Note: the PDK is modified. The flow below ran on ASAP7 with modified .lib files, in which the cells' delays, pin capacitances and power were randomly rescaled. The results are therefore not those of the original ASAP7. The other PDK files (.lef, .gds, wire RC) are unchanged.

### src/rtl/ex_muldiv_pkg.sv
// Shared types and constants for the EX-stage multiply/divide unit.
package project_types;

    // Multiply/divide unit operation codes.
    typedef enum logic [3:0] {
        MD_NOP   = 4'd0,
        MD_MULT  = 4'd1,
        MD_MULTU = 4'd2,
        MD_DIV   = 4'd3,
        MD_DIVU  = 4'd4,
        MD_MTHI  = 4'd5,
        MD_MTLO  = 4'd6,
        MD_MFHI  = 4'd7,
        MD_MFLO  = 4'd8
    } md_op_t;

    // Top-level sequencing states.
    typedef enum logic [1:0] {
        ST_IDLE = 2'd0,
        ST_MUL  = 2'd1,
        ST_DIV  = 2'd2,
        ST_DONE = 2'd3
    } md_state_t;

    // Divider internal phases.
    typedef enum logic [1:0] {
        DV_IDLE = 2'd0,
        DV_ABS  = 2'd1,
        DV_ITER = 2'd2
    } dv_phase_t;

    localparam int unsigned WIDTH_MAX   = 64;
    localparam int unsigned MUL_LAT_MAX = 8;
    localparam int unsigned MUL_CNT_W   = $clog2(MUL_LAT_MAX + 1);

    // Quotient reported for a zero divisor; truncated to WIDTH at the use site.
    localparam logic [WIDTH_MAX-1:0] MD_DIV_ZERO_LO = '1;

    function automatic logic is_mul(input md_op_t op);
        return (op == MD_MULT) || (op == MD_MULTU);
    endfunction

    function automatic logic is_div(input md_op_t op);
        return (op == MD_DIV) || (op == MD_DIVU);
    endfunction

endpackage

### src/rtl/ex_muldiv_div_iter.sv
// Iterative radix-2 restoring divider: one abs cycle, then WIDTH shift/subtract
// steps. The signed/zero-corrected result is presented combinationally in the
// last step so the caller can commit it on the same edge.
// Built only when MULDIV_DIV_EN is defined.
`ifdef MULDIV_DIV_EN
module md_div_iter
    import project_types::*;
#(
    parameter int unsigned WIDTH = 32
) (
    input  logic             clk,
    input  logic             rst,
    input  logic             start_i,
    input  logic             abort_i,
    input  logic             sgn_i,
    input  logic [WIDTH-1:0] dvd_i,
    input  logic [WIDTH-1:0] dvs_i,
    output logic             busy_o,
    output logic             done_c_o,
    output logic [WIDTH-1:0] quo_c_o,
    output logic [WIDTH-1:0] rem_c_o
);

    localparam int unsigned CNT_W = $clog2(WIDTH + 1);

    dv_phase_t        phase_q, phase_d;
    logic [CNT_W-1:0] cnt_q, cnt_d;
    logic [WIDTH-1:0] rem_q, rem_d;
    logic [WIDTH-1:0] quo_q, quo_d;
    logic [WIDTH-1:0] dvs_q, dvs_d;
    logic [WIDTH-1:0] dvd_q, dvd_d;
    logic             sgn_q, sgn_d;
    logic             negq_q, negq_d;
    logic             negr_q, negr_d;
    logic             zero_q, zero_d;

    logic [WIDTH:0]   shifted;
    logic [WIDTH:0]   diff;
    logic             ge;
    logic [WIDTH-1:0] rem_n;
    logic [WIDTH-1:0] quo_n;

    // Divider state registers.
    always_ff @(posedge clk or negedge rst) begin
        if (!rst) begin
            phase_q <= DV_IDLE;
            cnt_q   <= '0;
            rem_q   <= '0;
            quo_q   <= '0;
            dvs_q   <= '0;
            dvd_q   <= '0;
            sgn_q   <= 1'b0;
            negq_q  <= 1'b0;
            negr_q  <= 1'b0;
            zero_q  <= 1'b0;
        end else begin
            phase_q <= phase_d;
            cnt_q   <= cnt_d;
            rem_q   <= rem_d;
            quo_q   <= quo_d;
            dvs_q   <= dvs_d;
            dvd_q   <= dvd_d;
            sgn_q   <= sgn_d;
            negq_q  <= negq_d;
            negr_q  <= negr_d;
            zero_q  <= zero_d;
        end
    end

    // One restoring step: shift in the next dividend bit, subtract if it fits.
    always_comb begin
        shifted = {rem_q, quo_q[WIDTH-1]};
        diff    = shifted - {1'b0, dvs_q};
        ge      = (shifted >= {1'b0, dvs_q});
        rem_n   = ge ? WIDTH'(diff) : WIDTH'(shifted);
        quo_n   = {quo_q[WIDTH-2:0], ge};
    end

    // Phase sequencing and datapath next-state.
    always_comb begin
        phase_d = phase_q;
        cnt_d   = cnt_q;
        rem_d   = rem_q;
        quo_d   = quo_q;
        dvs_d   = dvs_q;
        dvd_d   = dvd_q;
        sgn_d   = sgn_q;
        negq_d  = negq_q;
        negr_d  = negr_q;
        zero_d  = zero_q;
        if (abort_i) begin
            phase_d = DV_IDLE;
        end else begin
            case (phase_q)
                DV_IDLE: begin
                    if (start_i) begin
                        dvd_d   = dvd_i;
                        dvs_d   = dvs_i;
                        sgn_d   = sgn_i;
                        phase_d = DV_ABS;
                    end
                end
                DV_ABS: begin
                    quo_d   = (sgn_q & dvd_q[WIDTH-1]) ? -dvd_q : dvd_q;
                    dvs_d   = (sgn_q & dvs_q[WIDTH-1]) ? -dvs_q : dvs_q;
                    rem_d   = '0;
                    negq_d  = sgn_q & (dvd_q[WIDTH-1] ^ dvs_q[WIDTH-1]);
                    negr_d  = sgn_q & dvd_q[WIDTH-1];
                    zero_d  = (dvs_q == '0);
                    cnt_d   = CNT_W'(WIDTH);
                    phase_d = DV_ITER;
                end
                DV_ITER: begin
                    rem_d = rem_n;
                    quo_d = quo_n;
                    cnt_d = cnt_q - CNT_W'(1);
                    if (cnt_q == CNT_W'(1)) begin
                        phase_d = DV_IDLE;
                    end
                end
                default: phase_d = DV_IDLE;
            endcase
        end
    end

    // Final result: sign correction, zero-divisor override, handshake.
    always_comb begin
        busy_o   = (phase_q != DV_IDLE);
        done_c_o = (phase_q == DV_ITER) && (cnt_q == CNT_W'(1)) && !abort_i;
        quo_c_o  = zero_q ? WIDTH'(MD_DIV_ZERO_LO) : (negq_q ? -quo_n : quo_n);
        rem_c_o  = zero_q ? dvd_q : (negr_q ? -rem_n : rem_n);
    end

endmodule
`endif

### src/rtl/ex_muldiv.sv
// EX-stage multiply/divide unit owning HI/LO. Multiplies use a behavioural
// product behind a MUL_LAT delay counter; divides use md_div_iter when
// MULDIV_DIV_EN is defined, otherwise DIV/DIVU retire as no-ops.
module ex_muldiv
    import project_types::*;
#(
    parameter int unsigned WIDTH   = 32,
    parameter int unsigned MUL_LAT = 3
) (
    input  logic             clk,
    input  logic             rst,
    input  logic             valid_i,
    input  md_op_t           op_i,
    input  logic [WIDTH-1:0] oprd1_i,
    input  logic [WIDTH-1:0] oprd2_i,
    input  logic             flush_i,
    output logic             stallreq_o,
    output logic [WIDTH-1:0] rdata_o,
    output logic [WIDTH-1:0] hi_o,
    output logic [WIDTH-1:0] lo_o,
    output logic             done_o
);

    md_state_t            state_q, state_d;
    logic [MUL_CNT_W-1:0] cnt_q, cnt_d;
    logic [WIDTH-1:0]     opa_q, opa_d;
    logic [WIDTH-1:0]     opb_q, opb_d;
    logic                 sgn_q, sgn_d;
    logic [WIDTH-1:0]     hi_q, hi_d;
    logic [WIDTH-1:0]     lo_q, lo_d;
    logic                 done_q, done_d;

    logic                 go_c;
    logic                 accept_mul_c;
    logic                 accept_div_c;
    logic                 stall_c;
    logic [WIDTH-1:0]     mul_a_c, mul_b_c;
    logic                 mul_s_c;
    logic [2*WIDTH-1:0]   prod_c;

    // Sign- or zero-extend to 2*WIDTH so one unsigned multiply covers both forms.
    function automatic logic [2*WIDTH-1:0] mul_ext(input logic [WIDTH-1:0] a,
                                                   input logic [WIDTH-1:0] b,
                                                   input logic             s);
        logic [2*WIDTH-1:0] ea;
        logic [2*WIDTH-1:0] eb;
        ea = {{WIDTH{s & a[WIDTH-1]}}, a};
        eb = {{WIDTH{s & b[WIDTH-1]}}, b};
        return ea * eb;
    endfunction

    assign go_c         = valid_i & ~flush_i;
    assign accept_mul_c = (state_q == ST_IDLE) && go_c && is_mul(op_i);

`ifdef MULDIV_DIV_EN
    logic             div_busy;
    logic             div_done_c;
    logic [WIDTH-1:0] div_quo_c;
    logic [WIDTH-1:0] div_rem_c;

    assign accept_div_c = (state_q == ST_IDLE) && go_c && is_div(op_i);

    md_div_iter #(
        .WIDTH (WIDTH)
    ) u_div (
        .clk      (clk),
        .rst      (rst),
        .start_i  (accept_div_c),
        .abort_i  (flush_i && (state_q == ST_DIV)),
        .sgn_i    (op_i == MD_DIV),
        .dvd_i    (oprd1_i),
        .dvs_i    (oprd2_i),
        .busy_o   (div_busy),
        .done_c_o (div_done_c),
        .quo_c_o  (div_quo_c),
        .rem_c_o  (div_rem_c)
    );
`else
    assign accept_div_c = 1'b0;
`endif

    // Operand source: live inputs on the accept cycle (MUL_LAT==1), latched otherwise.
    always_comb begin
        mul_a_c = opa_q;
        mul_b_c = opb_q;
        mul_s_c = sgn_q;
        if (state_q == ST_IDLE) begin
            mul_a_c = oprd1_i;
            mul_b_c = oprd2_i;
            mul_s_c = (op_i == MD_MULT);
        end
        prod_c = mul_ext(mul_a_c, mul_b_c, mul_s_c);
    end

    // State and architectural registers.
    always_ff @(posedge clk or negedge rst) begin
        if (!rst) begin
            state_q <= ST_IDLE;
            cnt_q   <= '0;
            opa_q   <= '0;
            opb_q   <= '0;
            sgn_q   <= 1'b0;
            hi_q    <= '0;
            lo_q    <= '0;
            done_q  <= 1'b0;
        end else begin
            state_q <= state_d;
            cnt_q   <= cnt_d;
            opa_q   <= opa_d;
            opb_q   <= opb_d;
            sgn_q   <= sgn_d;
            hi_q    <= hi_d;
            lo_q    <= lo_d;
            done_q  <= done_d;
        end
    end

    // Next-state, HI/LO update and stall request.
    always_comb begin
        state_d = state_q;
        cnt_d   = cnt_q;
        opa_d   = opa_q;
        opb_d   = opb_q;
        sgn_d   = sgn_q;
        hi_d    = hi_q;
        lo_d    = lo_q;
        done_d  = 1'b0;
        stall_c = 1'b0;
        case (state_q)
            ST_IDLE: begin
                if (accept_mul_c) begin
                    stall_c = 1'b1;
                    opa_d   = oprd1_i;
                    opb_d   = oprd2_i;
                    sgn_d   = (op_i == MD_MULT);
                    cnt_d   = MUL_CNT_W'(MUL_LAT - 1);
                    if (MUL_LAT == 1) begin
                        {hi_d, lo_d} = prod_c;
                        done_d       = 1'b1;
                        state_d      = ST_DONE;
                    end else begin
                        state_d = ST_MUL;
                    end
                end else if (accept_div_c) begin
                    stall_c = 1'b1;
                    state_d = ST_DIV;
                end else if (go_c && (op_i == MD_MTHI)) begin
                    hi_d = oprd1_i;
                end else if (go_c && (op_i == MD_MTLO)) begin
                    lo_d = oprd1_i;
                end
            end
            ST_MUL: begin
                if (flush_i) begin
                    state_d = ST_IDLE;
                end else begin
                    stall_c = 1'b1;
                    cnt_d   = cnt_q - MUL_CNT_W'(1);
                    if (cnt_q == MUL_CNT_W'(1)) begin
                        {hi_d, lo_d} = prod_c;
                        done_d       = 1'b1;
                        state_d      = ST_DONE;
                    end
                end
            end
            ST_DIV: begin
`ifdef MULDIV_DIV_EN
                if (flush_i) begin
                    state_d = ST_IDLE;
                end else begin
                    stall_c = 1'b1;
                    if (div_done_c) begin
                        hi_d    = div_rem_c;
                        lo_d    = div_quo_c;
                        done_d  = 1'b1;
                        state_d = ST_DONE;
                    end else if (!div_busy) begin
                        state_d = ST_IDLE;
                    end
                end
`else
                state_d = ST_IDLE;
`endif
            end
            ST_DONE: state_d = ST_IDLE;
            default: state_d = ST_IDLE;
        endcase
    end

    // HI/LO read port for MFHI/MFLO.
    always_comb begin
        rdata_o = '0;
        if (op_i == MD_MFHI) begin
            rdata_o = hi_q;
        end else if (op_i == MD_MFLO) begin
            rdata_o = lo_q;
        end
    end

    // Stall is suppressed while reset is asserted so every output reads its reset value.
    assign stallreq_o = stall_c & rst;
    assign hi_o       = hi_q;
    assign lo_o       = lo_q;
    assign done_o     = done_q;

endmodule

### config.mk
export PLATFORM = asap7
export DESIGN_NAME = ex_muldiv
export DESIGN_NICKNAME = d
export VERILOG_FILES = /design/src/rtl/ex_muldiv_pkg.sv /design/src/rtl/ex_muldiv_div_iter.sv /design/src/rtl/ex_muldiv.sv
export SDC_FILE = /design/constraint.sdc
export NUM_CORES = 2
export LEC_CHECK = 0
export ABC_AREA = 1
export BC_NLDM_LIB_FILES = /design/modified/asap7sc7p5t_AO_RVT_FF_nldm_211120.lib /design/modified/asap7sc7p5t_INVBUF_RVT_FF_nldm_220122.lib /design/modified/asap7sc7p5t_OA_RVT_FF_nldm_211120.lib /design/modified/asap7sc7p5t_SIMPLE_RVT_FF_nldm_211120.lib /design/modified/asap7sc7p5t_SEQ_RVT_FF_nldm_220123.lib
export BUFFER_PORTS_ARGS = -buffer_cell BUFx4_ASAP7_75t_R
export CAP_MARGIN = 15
export CORE_MARGIN = 0.5
export CORE_UTILIZATION = 25
export CORNER = BC
export CTS_BUF_LIST = BUFx2_ASAP7_75t_R BUFx4_ASAP7_75t_R BUFx8_ASAP7_75t_R
export DETAILED_ROUTE_END_ITERATION = 10
export SYNTH_ARGS = -nofsm -noshare
export SYNTH_HDL_FRONTEND = slang
export SYNTH_SLANG_ARGS = --single-unit
export TNS_END_PERCENT = 1
### constraint.sdc
# times in ps, capacitances in fF
create_clock -name clk -period 1030 [get_ports clk]
set_input_delay 309 -clock clk [delete_from_list [all_inputs] [get_ports clk]]
set_output_delay 309 -clock clk [all_outputs]
set_load 5 [all_outputs]
### asap7_excerpts/config.mk
# From asap7/config.mk (excerpt)
# The design's config.mk overrides what is set with ?=.
export DONT_USE_CELLS          = *x1p*_ASAP7* *xp*_ASAP7*
export DONT_USE_CELLS          += SDF* ICG*
export IO_PLACER_H             ?= M4
export IO_PLACER_V             ?= M5
export PLACE_DENSITY ?= 0.60
export MIN_ROUTING_LAYER       ?= M2
export MIN_CLK_ROUTING_LAYER   ?= M4
export MAX_ROUTING_LAYER       ?= M7
### asap7_excerpts/tech.lef
# From asap7/lef/asap7_tech_1x_201209.lef (excerpt)
LAYER M2
  TYPE ROUTING ;
  DIRECTION HORIZONTAL ;
  WIDTH 0.018 ;
  PITCH 0.045 0.036 ;
END M2
LAYER M3
  TYPE ROUTING ;
  DIRECTION VERTICAL ;
  PITCH 0.036 ;
  WIDTH 0.018 ;
END M3
LAYER M4
  TYPE ROUTING ;
  DIRECTION HORIZONTAL ;
  PITCH 0.048 ;
  WIDTH 0.024 ;
END M4
LAYER M5
  TYPE ROUTING ;
  DIRECTION VERTICAL ;
  PITCH 0.048 ;
  WIDTH 0.024 ;
END M5
LAYER M6
  TYPE ROUTING ;
  DIRECTION HORIZONTAL ;
  PITCH 0.064 ;
  WIDTH 0.032 ;
END M6
LAYER M7
  TYPE ROUTING ;
  DIRECTION VERTICAL ;
  PITCH 0.064 ;
  WIDTH 0.032 ;
  TYPE ROUTING ;
  DIRECTION VERTICAL ;
END M7
# From asap7/lef/asap7sc7p5t_28_R_1x_220121a.lef (excerpt)
SITE asap7sc7p5t
  CLASS CORE ;
  SIZE 0.054 BY 0.270 ;
END asap7sc7p5t
### asap7_excerpts/setRC.tcl
# From asap7/setRC.tcl (excerpt)
# kohm/um and fF/um, for estimates until the routed wires are extracted.
set_layer_rc -layer M2 -resistance 4.62311E-02 -capacitance 1.84542E-01
set_layer_rc -layer M3 -resistance 3.63251E-02 -capacitance 1.53955E-01
set_layer_rc -layer M4 -resistance 2.03083E-02 -capacitance 1.89434E-01
set_layer_rc -layer M5 -resistance 1.93005E-02 -capacitance 1.71593E-01
set_layer_rc -layer M6 -resistance 1.18619E-02 -capacitance 1.76146E-01
set_layer_rc -layer M7 -resistance 1.25311E-02 -capacitance 1.47030E-01
set_wire_rc -signal -resistance 3.23151E-02 -capacitance 1.73323E-01
set_wire_rc -clock -resistance 5.13971E-02 -capacitance 1.44549E-01
### asap7_excerpts/modified/cells.lib
/* modified .lib: these are not the original PDK's values */
/* Excerpt of the modified library that the flow read. Cells: for some kinds of gate, the type with
   the most total area after synthesis. Some cells of the worst setup path after synthesis are
   included. Delay tables are given for some arcs of that path, cut to the rows and columns near its
   slews and loads. Where several tables fit an arc's edges, the slowest sets its delay; tables that
   set no delay on this path are left out. Further tables are examples, with their first few index
   points only. Units and nominal conditions, the same in each file, are given once. Other cells,
   attributes and tables are omitted. */
/* /design/modified/asap7sc7p5t_AO_RVT_FF_nldm_211120.lib (modified) */
library (asap7sc7p5t_AO_RVT_FF_nldm_211120) {
  delay_model : table_lookup;
  capacitive_load_unit (1,ff);
  leakage_power_unit : "1pW";
  time_unit : "1ps";
  voltage_unit : "1V";
  nom_voltage : 0.77;
  lu_table_template (delay_template_7x7_x1) {
    variable_1 : input_net_transition;
    variable_2 : total_output_net_capacitance;
  }
  cell (AO21x1_ASAP7_75t_R) {
    area : 0.08748;
    leakage_power () {
      value : 125.483;
    }
    pin (Y) {
      direction : output;
      function : "(A1 * A2) + (B)";
    }
    pin (A1) {
      direction : input;
      capacitance : 0.613808;
      rise_capacitance : 0.613808;
      fall_capacitance : 0.605481;
    }
    pin (A2) {
      direction : input;
      capacitance : 0.627831;
      rise_capacitance : 0.627831;
      fall_capacitance : 0.627661;
    }
    pin (B) {
      direction : input;
      capacitance : 0.628118;
      rise_capacitance : 0.62055;
      fall_capacitance : 0.628118;
    }
  }
  cell (AOI21x1_ASAP7_75t_R) {
    area : 0.11664;
    pin (Y) {
      direction : output;
      function : "(!A1 * !B) + (!A2 * !B)";
      timing () {
        related_pin : "A2";
        timing_sense : negative_unate;
        timing_type : combinational;
        cell_rise (delay_template_7x7_x1) {
          index_1 ("5, 10, 20");
          index_2 ("0.72, 1.44, 2.88, 5.76");
          values ( \
            "9.31842, 11.6087, 16.1611, 25.154", \
            "10.7938, 13.1152, 17.6638, 26.6525", \
            "13.0189, 15.7011, 20.6184, 29.6959" \
          );
        }
      }
    }
    pin (A1) {
      direction : input;
      capacitance : 1.22739;
      rise_capacitance : 1.21105;
      fall_capacitance : 1.22739;
    }
    pin (A2) {
      direction : input;
      capacitance : 1.07887;
      rise_capacitance : 1.07795;
      fall_capacitance : 1.07887;
    }
    pin (B) {
      direction : input;
      capacitance : 1.2292;
      rise_capacitance : 1.2292;
      fall_capacitance : 1.22674;
    }
  }
}
/* /design/modified/asap7sc7p5t_INVBUF_RVT_FF_nldm_220122.lib (modified) */
library (asap7sc7p5t_INVBUF_RVT_FF_nldm_211120) {
  lu_table_template (delay_template_7x7_x1) {
    variable_1 : input_net_transition;
    variable_2 : total_output_net_capacitance;
  }
  power_lut_template (power_template_7x7_x1) {
    variable_1 : input_transition_time;
    variable_2 : total_output_net_capacitance;
  }
  cell (BUFx2_ASAP7_75t_R) {
    area : 0.0729;
    leakage_power () {
      value : 74.8016;
    }
    pin (Y) {
      direction : output;
      function : "A";
      timing () {
        related_pin : "A";
        timing_sense : positive_unate;
        timing_type : combinational;
        cell_rise (delay_template_7x7_x1) {
          index_1 ("20, 40");
          index_2 ("5.76, 11.52");
          values ( \
            "19.2646, 25.6257", \
            "22.3784, 28.8002" \
          );
        }
      }
    }
    pin (A) {
      direction : input;
      capacitance : 0.721303;
      rise_capacitance : 0.721303;
      fall_capacitance : 0.720883;
    }
  }
  cell (INVx1_ASAP7_75t_R) {
    area : 0.04374;
    leakage_power () {
      value : 25.7668;
    }
    pin (Y) {
      direction : output;
      function : "!A";
      timing () {
        related_pin : "A";
        timing_sense : negative_unate;
        timing_type : combinational;
        cell_fall (delay_template_7x7_x1) {
          index_1 ("10, 20, 40, 80");
          index_2 ("1.44, 2.88");
          values ( \
            "9.36532, 13.4162", \
            "11.989, 16.9435", \
            "15.3597, 22.0593", \
            "19.4995, 28.3448" \
          );
        }
      }
      internal_power () {
        related_pin : "A";
        rise_power (power_template_7x7_x1) {
          index_1 ("5, 10, 20");
          index_2 ("0.72, 1.44");
          values ( \
            "0.238854, 0.245998", \
            "0.229976, 0.234275", \
            "0.233077, 0.234757" \
          );
        }
      }
    }
    pin (A) {
      direction : input;
      capacitance : 0.909342;
      rise_capacitance : 0.909292;
      fall_capacitance : 0.909342;
    }
  }
}
/* /design/modified/asap7sc7p5t_OA_RVT_FF_nldm_211120.lib (modified) */
library (asap7sc7p5t_OA_RVT_FF_nldm_211120) {
  lu_table_template (delay_template_7x7_x1) {
    variable_1 : input_net_transition;
    variable_2 : total_output_net_capacitance;
  }
  cell (OA21x2_ASAP7_75t_R) {
    area : 0.10206;
    leakage_power () {
      value : 98.2662;
    }
    pin (Y) {
      direction : output;
      function : "(A1 * B) + (A2 * B)";
      timing () {
        related_pin : "A1";
        timing_sense : positive_unate;
        timing_type : combinational;
        cell_rise (delay_template_7x7_x1) {
          index_1 ("10, 20, 40, 80");
          index_2 ("1.44, 2.88, 5.76");
          values ( \
            "21.3957, 24.5624, 29.9812", \
            "24.9012, 28.0353, 33.443", \
            "30.039, 33.2516, 38.7238", \
            "36.8584, 40.1145, 45.5394" \
          );
        }
      }
    }
    pin (A1) {
      direction : input;
      capacitance : 0.698743;
      rise_capacitance : 0.689436;
      fall_capacitance : 0.698743;
    }
    pin (A2) {
      direction : input;
      capacitance : 0.732794;
      rise_capacitance : 0.732794;
      fall_capacitance : 0.732716;
    }
    pin (B) {
      direction : input;
      capacitance : 0.719043;
      rise_capacitance : 0.719043;
      fall_capacitance : 0.711055;
    }
  }
}
/* /design/modified/asap7sc7p5t_SIMPLE_RVT_FF_nldm_211120.lib (modified) */
library (asap7sc7p5t_SIMPLE_RVT_FF_nldm_250407) {
  lu_table_template (delay_template_7x7) {
    variable_1 : input_net_transition;
    variable_2 : total_output_net_capacitance;
  }
  power_lut_template (power_template_7x7) {
    variable_1 : input_transition_time;
    variable_2 : total_output_net_capacitance;
  }
  cell (AND2x2_ASAP7_75t_R) {
    area : 0.08748;
    cell_leakage_power : 87.7339;
    leakage_power () {
      value : 87.7339;
    }
    pin (Y) {
      direction : output;
      function : "(A * B)";
      timing () {
        related_pin : "A";
        timing_sense : positive_unate;
        timing_type : combinational;
        cell_rise (delay_template_7x7) {
          index_1 ("5, 10");
          index_2 ("1.44, 2.88, 5.76");
          values ( \
            "20.9635, 24.5531, 30.7451", \
            "22.3628, 25.9489, 32.1328" \
          );
        }
      }
    }
    pin (A) {
      direction : input;
      capacitance : 0.62208;
      rise_capacitance : 0.62208;
      fall_capacitance : 0.60966;
    }
    pin (B) {
      direction : input;
      capacitance : 0.634712;
      rise_capacitance : 0.633753;
      fall_capacitance : 0.634712;
    }
  }
  cell (FAx1_ASAP7_75t_R) {
    area : 0.20412;
    cell_leakage_power : 184.696;
    leakage_power () {
      value : 184.696;
    }
    pin (CON) {
      direction : output;
      function : "(!A * !B) + (!A * !CI) + (!B * !CI)";
      internal_power () {
        related_pin : "CI";
        rise_power (power_template_7x7) {
          index_1 ("5, 10, 20");
          index_2 ("0.72, 1.44, 2.88");
          values ( \
            "0.687831, 0.692568, 0.696058", \
            "0.677709, 0.685137, 0.691553", \
            "0.661782, 0.672616, 0.683127" \
          );
        }
      }
    }
    pin (SN) {
      direction : output;
      function : "(A * B * !CI) + (A * !B * CI) + (!A * B * CI) + (!A * !B * !CI)";
      timing () {
        related_pin : "CON";
        timing_sense : negative_unate;
        timing_type : combinational_fall;
        when : "(A * B * !CI)";
        cell_fall (delay_template_7x7) {
          index_1 ("10, 20, 40");
          index_2 ("0.72, 1.44, 2.88");
          values ( \
            "7.13711, 9.06846, 12.8314", \
            "9.01574, 11.4623, 15.444", \
            "11.3394, 14.6241, 19.8769" \
          );
        }
      }
    }
    pin (A) {
      direction : input;
      capacitance : 1.85938;
      rise_capacitance : 1.85938;
      fall_capacitance : 1.85767;
    }
    pin (B) {
      direction : input;
      capacitance : 2.0402;
      rise_capacitance : 2.03723;
      fall_capacitance : 2.0402;
    }
    pin (CI) {
      direction : input;
      capacitance : 1.50267;
      rise_capacitance : 1.50063;
      fall_capacitance : 1.50267;
    }
  }
  cell (NAND2x1_ASAP7_75t_R) {
    area : 0.08748;
    cell_leakage_power : 106.613;
    leakage_power () {
      value : 106.613;
    }
    pin (Y) {
      direction : output;
      function : "(!A) + (!B)";
      timing () {
        related_pin : "A";
        timing_sense : negative_unate;
        timing_type : combinational;
        cell_rise (delay_template_7x7) {
          index_1 ("5, 10");
          index_2 ("0.72, 1.44, 2.88");
          values ( \
            "7.91004, 9.95234, 13.9223", \
            "9.58186, 11.6364, 15.6333" \
          );
        }
      }
    }
    pin (A) {
      direction : input;
      capacitance : 0.960292;
      rise_capacitance : 0.960292;
      fall_capacitance : 0.930326;
    }
    pin (B) {
      direction : input;
      capacitance : 0.961689;
      rise_capacitance : 0.960257;
      fall_capacitance : 0.961689;
    }
  }
  cell (NOR2x1_ASAP7_75t_R) {
    area : 0.08748;
    cell_leakage_power : 41.2856;
    leakage_power () {
      value : 41.2856;
    }
    pin (Y) {
      direction : output;
      function : "(!A * !B)";
      timing () {
        related_pin : "B";
        timing_sense : negative_unate;
        timing_type : combinational;
        cell_rise (delay_template_7x7) {
          index_1 ("5, 10, 20, 40");
          index_2 ("0.72, 1.44, 2.88, 5.76");
          values ( \
            "5.31601, 7.06249, 10.4309, 17.0423", \
            "6.54217, 8.39279, 11.7887, 18.4249", \
            "8.11569, 10.5932, 14.5679, 21.237", \
            "10.2238, 13.4442, 18.634, 26.7802" \
          );
        }
      }
      internal_power () {
        related_pin : "B";
        rise_power (power_template_7x7) {
          index_1 ("5, 10, 20");
          index_2 ("0.72, 1.44");
          values ( \
            "1.17721, 1.20441", \
            "1.14696, 1.16952", \
            "1.14162, 1.15306" \
          );
        }
      }
    }
    pin (A) {
      direction : input;
      capacitance : 0.99139;
      rise_capacitance : 0.958003;
      fall_capacitance : 0.99139;
    }
    pin (B) {
      direction : input;
      capacitance : 1.00481;
      rise_capacitance : 1.00481;
      fall_capacitance : 1.00303;
    }
  }
  cell (OR4x1_ASAP7_75t_R) {
    area : 0.10206;
    cell_leakage_power : 67.6072;
    leakage_power () {
      value : 67.6072;
    }
    pin (Y) {
      direction : output;
      function : "(A) + (B) + (C) + (D)";
      timing () {
        related_pin : "A";
        timing_sense : positive_unate;
        timing_type : combinational;
        cell_rise (delay_template_7x7) {
          index_1 ("5, 10, 20");
          index_2 ("0.72, 1.44, 2.88");
          values ( \
            "10.3712, 12.5125, 16.5285", \
            "11.853, 13.997, 18.0247", \
            "13.8957, 16.0824, 20.1444" \
          );
        }
      }
    }
    pin (A) {
      direction : input;
      capacitance : 0.755469;
      rise_capacitance : 0.755469;
      fall_capacitance : 0.753687;
    }
    pin (B) {
      direction : input;
      capacitance : 0.705692;
      rise_capacitance : 0.692466;
      fall_capacitance : 0.705692;
    }
    pin (C) {
      direction : input;
      capacitance : 0.704184;
      rise_capacitance : 0.689616;
      fall_capacitance : 0.704184;
    }
    pin (D) {
      direction : input;
      capacitance : 0.725009;
      rise_capacitance : 0.709171;
      fall_capacitance : 0.725009;
    }
  }
  cell (TIEHIx1_ASAP7_75t_R) {
    area : 0.04374;
    cell_leakage_power : 1.24538;
    leakage_power () {
      value : 1.24538;
    }
    pin (H) {
      direction : output;
      function : "1";
    }
  }
  cell (XOR2x2_ASAP7_75t_R) {
    area : 0.16038;
    cell_leakage_power : 149.834;
    leakage_power () {
      value : 149.834;
    }
    pin (Y) {
      direction : output;
      function : "(A * !B) + (!A * B)";
      timing () {
        related_pin : "A";
        timing_sense : non_unate;
        timing_type : combinational;
        cell_rise (delay_template_7x7) {
          index_1 ("10, 20");
          index_2 ("1.44, 2.88");
          values ( \
            "36.6938, 40.5614", \
            "40.5054, 44.3762" \
          );
        }
      }
    }
    pin (A) {
      direction : input;
      capacitance : 1.23482;
      rise_capacitance : 1.13921;
      fall_capacitance : 1.23482;
    }
    pin (B) {
      direction : input;
      capacitance : 1.34136;
      rise_capacitance : 1.34136;
      fall_capacitance : 1.33325;
    }
  }
}
/* /design/modified/asap7sc7p5t_SEQ_RVT_FF_nldm_220123.lib (modified) */
library (asap7sc7p5t_SEQ_RVT_FF_nldm_220123) {
  lu_table_template (delay_template_7x7) {
    variable_1 : input_net_transition;
    variable_2 : total_output_net_capacitance;
  }
  cell (DFFASRHQNx1_ASAP7_75t_R) {
    area : 0.37908;
    leakage_power () {
      value : 284.1;
    }
    pin (QN) {
      direction : output;
      function : "IQN";
      timing () {
        related_pin : "CLK";
        timing_sense : non_unate;
        timing_type : rising_edge;
        cell_rise (delay_template_7x7) {
          index_1 ("5, 10, 20");
          index_2 ("0.72, 1.44, 2.88");
          values ( \
            "35.4661, 38.8568, 44.4532", \
            "36.9206, 40.321, 45.9201", \
            "39.5201, 42.9208, 48.5195" \
          );
        }
      }
    }
    pin (CLK) {
      direction : input;
      capacitance : 0.503152;
      rise_capacitance : 0.503152;
      fall_capacitance : 0.502958;
    }
    pin (D) {
      direction : input;
      capacitance : 0.623429;
      rise_capacitance : 0.623429;
      fall_capacitance : 0.620511;
    }
    pin (RESETN) {
      direction : input;
      capacitance : 0.802909;
      rise_capacitance : 0.802909;
      fall_capacitance : 0.800303;
    }
    pin (SETN) {
      direction : input;
      capacitance : 1.16446;
      rise_capacitance : 1.16211;
      fall_capacitance : 1.16446;
    }
    ff (IQN,IQNN) {
      clear : "!SETN";
      clocked_on : "CLK";
      next_state : "!D";
      preset : "!RESETN";
    }
  }
}
The following results are with the modified .lib, not the original.
## The excerpt's cells in the synthesized netlist

Cells by type:

| library cell | number | total area (um2) |
|---|---|---|
| FAx1 | 1019 | 207.998 |
| NOR2x1 | 1567 | 137.081 |
| INVx1 | 2147 | 93.910 |
| DFFASRHQNx1 | 136 | 51.555 |
| XOR2x2 | 286 | 45.869 |
| NAND2x1 | 305 | 26.681 |
| AO21x1 | 259 | 22.657 |
| BUFx2 | 255 | 18.590 |
| AND2x2 | 123 | 10.760 |
| OA21x2 | 78 | 7.961 |
| AOI21x1 | 55 | 6.415 |
| OR4x1 | 6 | 0.612 |
| TIEHIx1 | 1 | 0.044 |
| types not in the excerpt (30) | 372 | 50.184 |
| total | 6609 | 680.317 |

## Worst setup path after synthesis, arc by arc

OpenSTA, ideal clock, no wires.

- Path kind: input port to flip-flop
- Arrival at the input port: 309.0 ps

Arcs:

| library cell | arc | edge in and out | slew at the input (ps) | load (fF) | cell delay (ps) |
|---|---|---|---|---|---|
| INVx1 | A to Y | fall to rise | 0.0 | 2.34 | 9.2 |
| OA21x2 | A1 to Y | rise to rise | 17.5 | 4.69 | 30.6 |
| BUFx2 | A to Y | rise to rise | 22.5 | 9.53 | 23.8 |
| BUFx2 | A to Y | rise to rise | 25.6 | 9.58 | 24.4 |
| BUFx2 | A to Y | rise to rise | 25.7 | 10.05 | 24.9 |
| NOR2x1 | B to Y | rise to fall | 26.9 | 1.23 | 10.4 |
| XOR2x2 | A to Y | fall to rise | 12.8 | 1.60 | 38.2 |
| XOR2x2 | A to Y | rise to rise | 14.0 | 2.04 | 39.8 |
| FAx1 | B to SN | rise to rise | 15.9 | 0.91 | 24.3 |
| INVx1 | A to Y | rise to fall | 24.1 | 1.86 | 14.2 |
| FAx1 | A to CON | fall to rise | 17.4 | 2.09 | 20.0 |
| FAx1 | CON to SN | rise to fall | 33.2 | 0.91 | 11.3 |
| [14 not listed] | -- | -- | -- | -- | -- |
| AO21x1 | A1 to Y | rise to rise | 14.5 | 1.60 | 20.4 |
| OA21x2 | A1 to Y | rise to rise | 15.8 | 3.34 | 27.4 |
| INVx1 | A to Y | rise to fall | 17.7 | 2.16 | 13.8 |
| AOI21x1 | A2 to Y | fall to rise | 17.2 | 2.84 | 19.7 |
| NOR2x1 | B to Y | rise to fall | 28.0 | 1.00 | 9.7 |
| NOR2x1 | B to Y | fall to rise | 10.7 | 3.84 | 14.2 |
| NOR2x1 | B to Y | rise to fall | 22.9 | 1.00 | 9.1 |
| NOR2x1 | B to Y | fall to rise | 9.9 | 3.53 | 13.3 |
| OA21x2 | A1 to Y | rise to rise | 21.4 | 3.15 | 28.9 |
| XOR2x2 | A to Y | rise to rise | 17.1 | 1.08 | 38.4 |
| AOI21x1 | A2 to Y | rise to fall | 12.1 | 1.00 | 9.6 |
| NOR2x1 | B to Y | fall to rise | 16.8 | 0.62 | 7.3 |

- Arrival time: 1108.8 ps
- Data required time: 1015.7 ps
- Setup slack: -93.1 ps

The following results are with the modified .lib, not the original.
==> key figures <==
Run status
  – Status: finished with violations
  – Failing checks: setup timing

Route
  – Drt total wl: 20.07 mm
  – Initial DRT Pass Iterations: 6
  – Avg WL per Cell: roughly 2.4 um
  – DR vias: 54,740
  – DRT antenna net count: 0
  – Remaining routing DRC violations: 0
  – Initial drt markers: roughly 1,200
  – Vias per cell: 6.467

Timing
  – Max Fclk: 965.6 MHz
  – Period utilization: 100.5%
  – RSZ-0062 raised after global routing: yes
  – Hold Vio Cnt, Final: 0
  – Final clock skew: approximately 13 ps
  – Hold slack: roughly 41 ps
  – Final setup fails: 3
  – Crit path setup slack, layout: -5.597 ps
  – Worst Tran Pin Value: 269.1 ps
  – Slew Limit Fails: 0
  – Tmin final: between 1000 and 1500 ps
  – Rel. slew slack: ~16%

Die
  – Row Count: between 150 and 200
  – Die Wd: roughly 53 um
  – Core Box Area: roughly 2700 um^2
  – Starting Density: 25.05%
  – Die area: about 2800 um^2
  – I/O pins: 170
  – DIE HEIGHT: ~53 um

Layout
  – Share of cells above drive strength 1: a little over a quarter
  – P&R area growth vs syn: 21.12%
  – Diode count: 0
  – Nets: 8,963
  – Register area: slightly above 50 um^2
  – FILL cells: about 12,000
  – Multi-input gate area: 516.9 um^2
  – Fin util: between 30% and 40%

Clock network
  – Root Driver: BUFx8
  – # hold bufs at CTS: 0
  – Inserted Clock Buffers: 17
  – Clk Latency, worst-skew pair: ~53 ps
  – CTS tree: done
  – Sink Count: around 140
  – CTS max path bufs: 2
  – H-tree depth: 4
  – Reg clk slew, reported paths: about 12 ps

Worst setup path
  – CP max FO: 6
  – CP Data Required Time: 1058 ps
  – Crit path DAT: between 1000 and 1500 ps
  – Critical path's slowest cell: XOR2x2
  – Crit. End Element: flop
  – Largest stage delay on the critical path: roughly 51 ps
  – Crit path kind: in -> reg
  – Most repeated library cell on the critical path: FAx1
  – Startpoint Class: input pin

Synth
  – Post-Synthesis Cells: approximately 6,600
  – Yosys top cell area share: between 30% and 40%
  – Top cells by count, synth: 2,147 x INVx1, 1,567 x NOR2x1, 1,019 x FAx1
  – Synth async-reset ratio: 100.0%
  – Count leader, synth: INVx1
  – Synth warn: 1
  – Seq/Total Area, Yosys: 7.578%
  – Synthesized cell area: between 600 and 700 um^2
  – Largest cells by area after synthesis: FAx1 31%, NOR2x1 20%, INVx1 14%
  – Avg Inst Size Synth: approximately 0.1 um^2
  – Distinct cells, synth: 43
  – Largest area contributor in the netlist: FAx1
  – Yosys reg bits: approximately 140
  – Ys flop type: DFFASRHQNx1

Global route
  – First-pass GRT wire length: approximately 30 mm
  – Vias in the first global route: between 50,000 and 60,000
  – Maximum number of pins on one net before global-route repair: 99
  – GRT Total Usage: just under 9%
  – Total congestion overflow: 0

Place
  – Count of input and output buffers: ~170
  – Dpl hpwl: about 18 mm
  – Gpl congestion: approximately 0.64

Job
  – MaxCap Viol Count: 0

Hold path
  – Worst hold path type: reg -> reg
==> layer usage <==
metal | global-route usage, % | vias to the layer above | routed length (um)
M7 | 0.01359 | - | 7
M6 | 0 | 6 | 1
M5 | 1.154 | 7 | 398
M4 | 2.369 | 238 | 2675
M3 | 18.76 | 4062 | 10440
M2 | 19.65 | 31760 | 6551
M1 | - | 18660 | -
==> kinds of logic after synthesis <==
group,count (synthesis),synth area share (%)
XOR/XNOR,307,7.246
flip-flops,136,7.578
other,1,0.006429
AO/OA/AOI/OAI,558,8.577
adder cells (fa/ha/maj),1036,30.90
AND/OR/NAND/NOR,2146,28.86
buffers and inverters,2425,16.83
==> critical path, delay by kind of cell <==
family	cells	cell delay (ps)
adder cells (fa/ha/maj)	6	188
buffers and inverters	12	183
AND/OR/NAND/NOR	12	177
XOR/XNOR	4	170
AO/OA/AOI/OAI	2	24
==> layout by cell type, fill, tap and decap left out, types with 5 or more instances in the layout <==
| cell type | netlist | routed |
|---|---|---|
| BUFx3 | 10 | 1039 |
| AOI21x1 | 55 | 55 |
| AO32x1 | 42 | 42 |
| NOR2x2 | 17 | 40 |
| AND2x4 | 0 | 8 |
| XOR2x2 | 286 | 286 |
| FAx1 | 1019 | 1019 |
| OA22x2 | 16 | 16 |
| OA21x2 | 78 | 78 |
| AO22x1 | 32 | 32 |
| NAND2x2 | 4 | 16 |
| BUFx4f | 1 | 10 |
| TIEHIx1 | 1 | 136 |
| AND2x2 | 123 | 115 |
| MAJx2 | 17 | 17 |
| INVx1 | 2147 | 2105 |
| AO221x1 | 8 | 8 |
| OAI21x1 | 42 | 42 |
| DFFASRHQNx1 | 136 | 136 |
| NAND3x1 | 13 | 13 |
| BUFx6f | 3 | 162 |
| NAND2x1 | 305 | 293 |
| INVx5 | 0 | 5 |
| BUFx4 | 0 | 165 |
| NOR3x1 | 78 | 78 |
| BUFx8 | 0 | 17 |
| NOR2x1 | 1567 | 1544 |
| OR4x1 | 6 | 6 |
| INVx3 | 1 | 8 |
| AND3x1 | 21 | 20 |
| AOI22x1 | 19 | 19 |
| AO21x1 | 259 | 257 |
| XNOR2x2 | 17 | 17 |
| INVx2 | 7 | 46 |
==> per-stage QoR <==
step,setup TNS (ps),area (um^2),instances,setup WS [ps]
final,-12.69,824.0,8465,-5.597
after global routing,-327.2,824.0,8465,-23.22
after CTS,-0.7191,816.8,8417,-0.7191
after detailed placement,-2017,808.2,8343,-79.90
after global placement,-1886,808.2,8343,-77.02
after floorplan,-762.6,687.7,6744,-43.52
==> layout make-up <==
type,count,share of cell area [%]
clock buffer,17,0.3610
inverter,2156,11.57
tie,136,0.7219
sequential,136,6.257
tap,581,2.056
timing repair buffer,1378,16.15
multi-input combinational,4047,62.73
clock inverter,14,0.1610
==> worst paths after layout <==
path | start | slack, ps | endpoint | depth (start not counted)
hold / removal | lo_o[10]$_DFFE_PN0P_ | 41 | lo_o[10]$_DFFE_PN0P_ | 1
hold reg to reg | lo_o[10]$_DFFE_PN0P_ | 41 | lo_o[10]$_DFFE_PN0P_ | 1
setup reg to reg | state_q[0]$_DFFE_PN0P_ | 103 | hi_o[11]$_DFFE_PN0P_ | 35
min in group asynchronous | rst | 263 | lo_o[28]$_DFFE_PN0P_ | 1
setup / recovery | oprd1_i[31] | -6 | hi_o[27]$_DFFE_PN0P_ | 36
max in group asynchronous | rst | 589 | opb_q[22]$_DFFE_PN0P_ | 2
==> registers in the layout (all words and copies together) (netlist names) <==
signal and cells:
done_o 1, opb_q 32, sgn_q 1, cnt_q 4, opa_q 32, hi_o 32, state_q 2, lo_o 32
==> repair_timing <==
item                       4_1_cts  5_1_grt
pin swaps                       79      232
setup buffers                   43       48
setup endpoints to repair       24       35
resized for setup               14       84
Power is left out: the tool's default activity adds up to more than one toggle a clock period on the data nets, which glitch-free logic cannot reach.
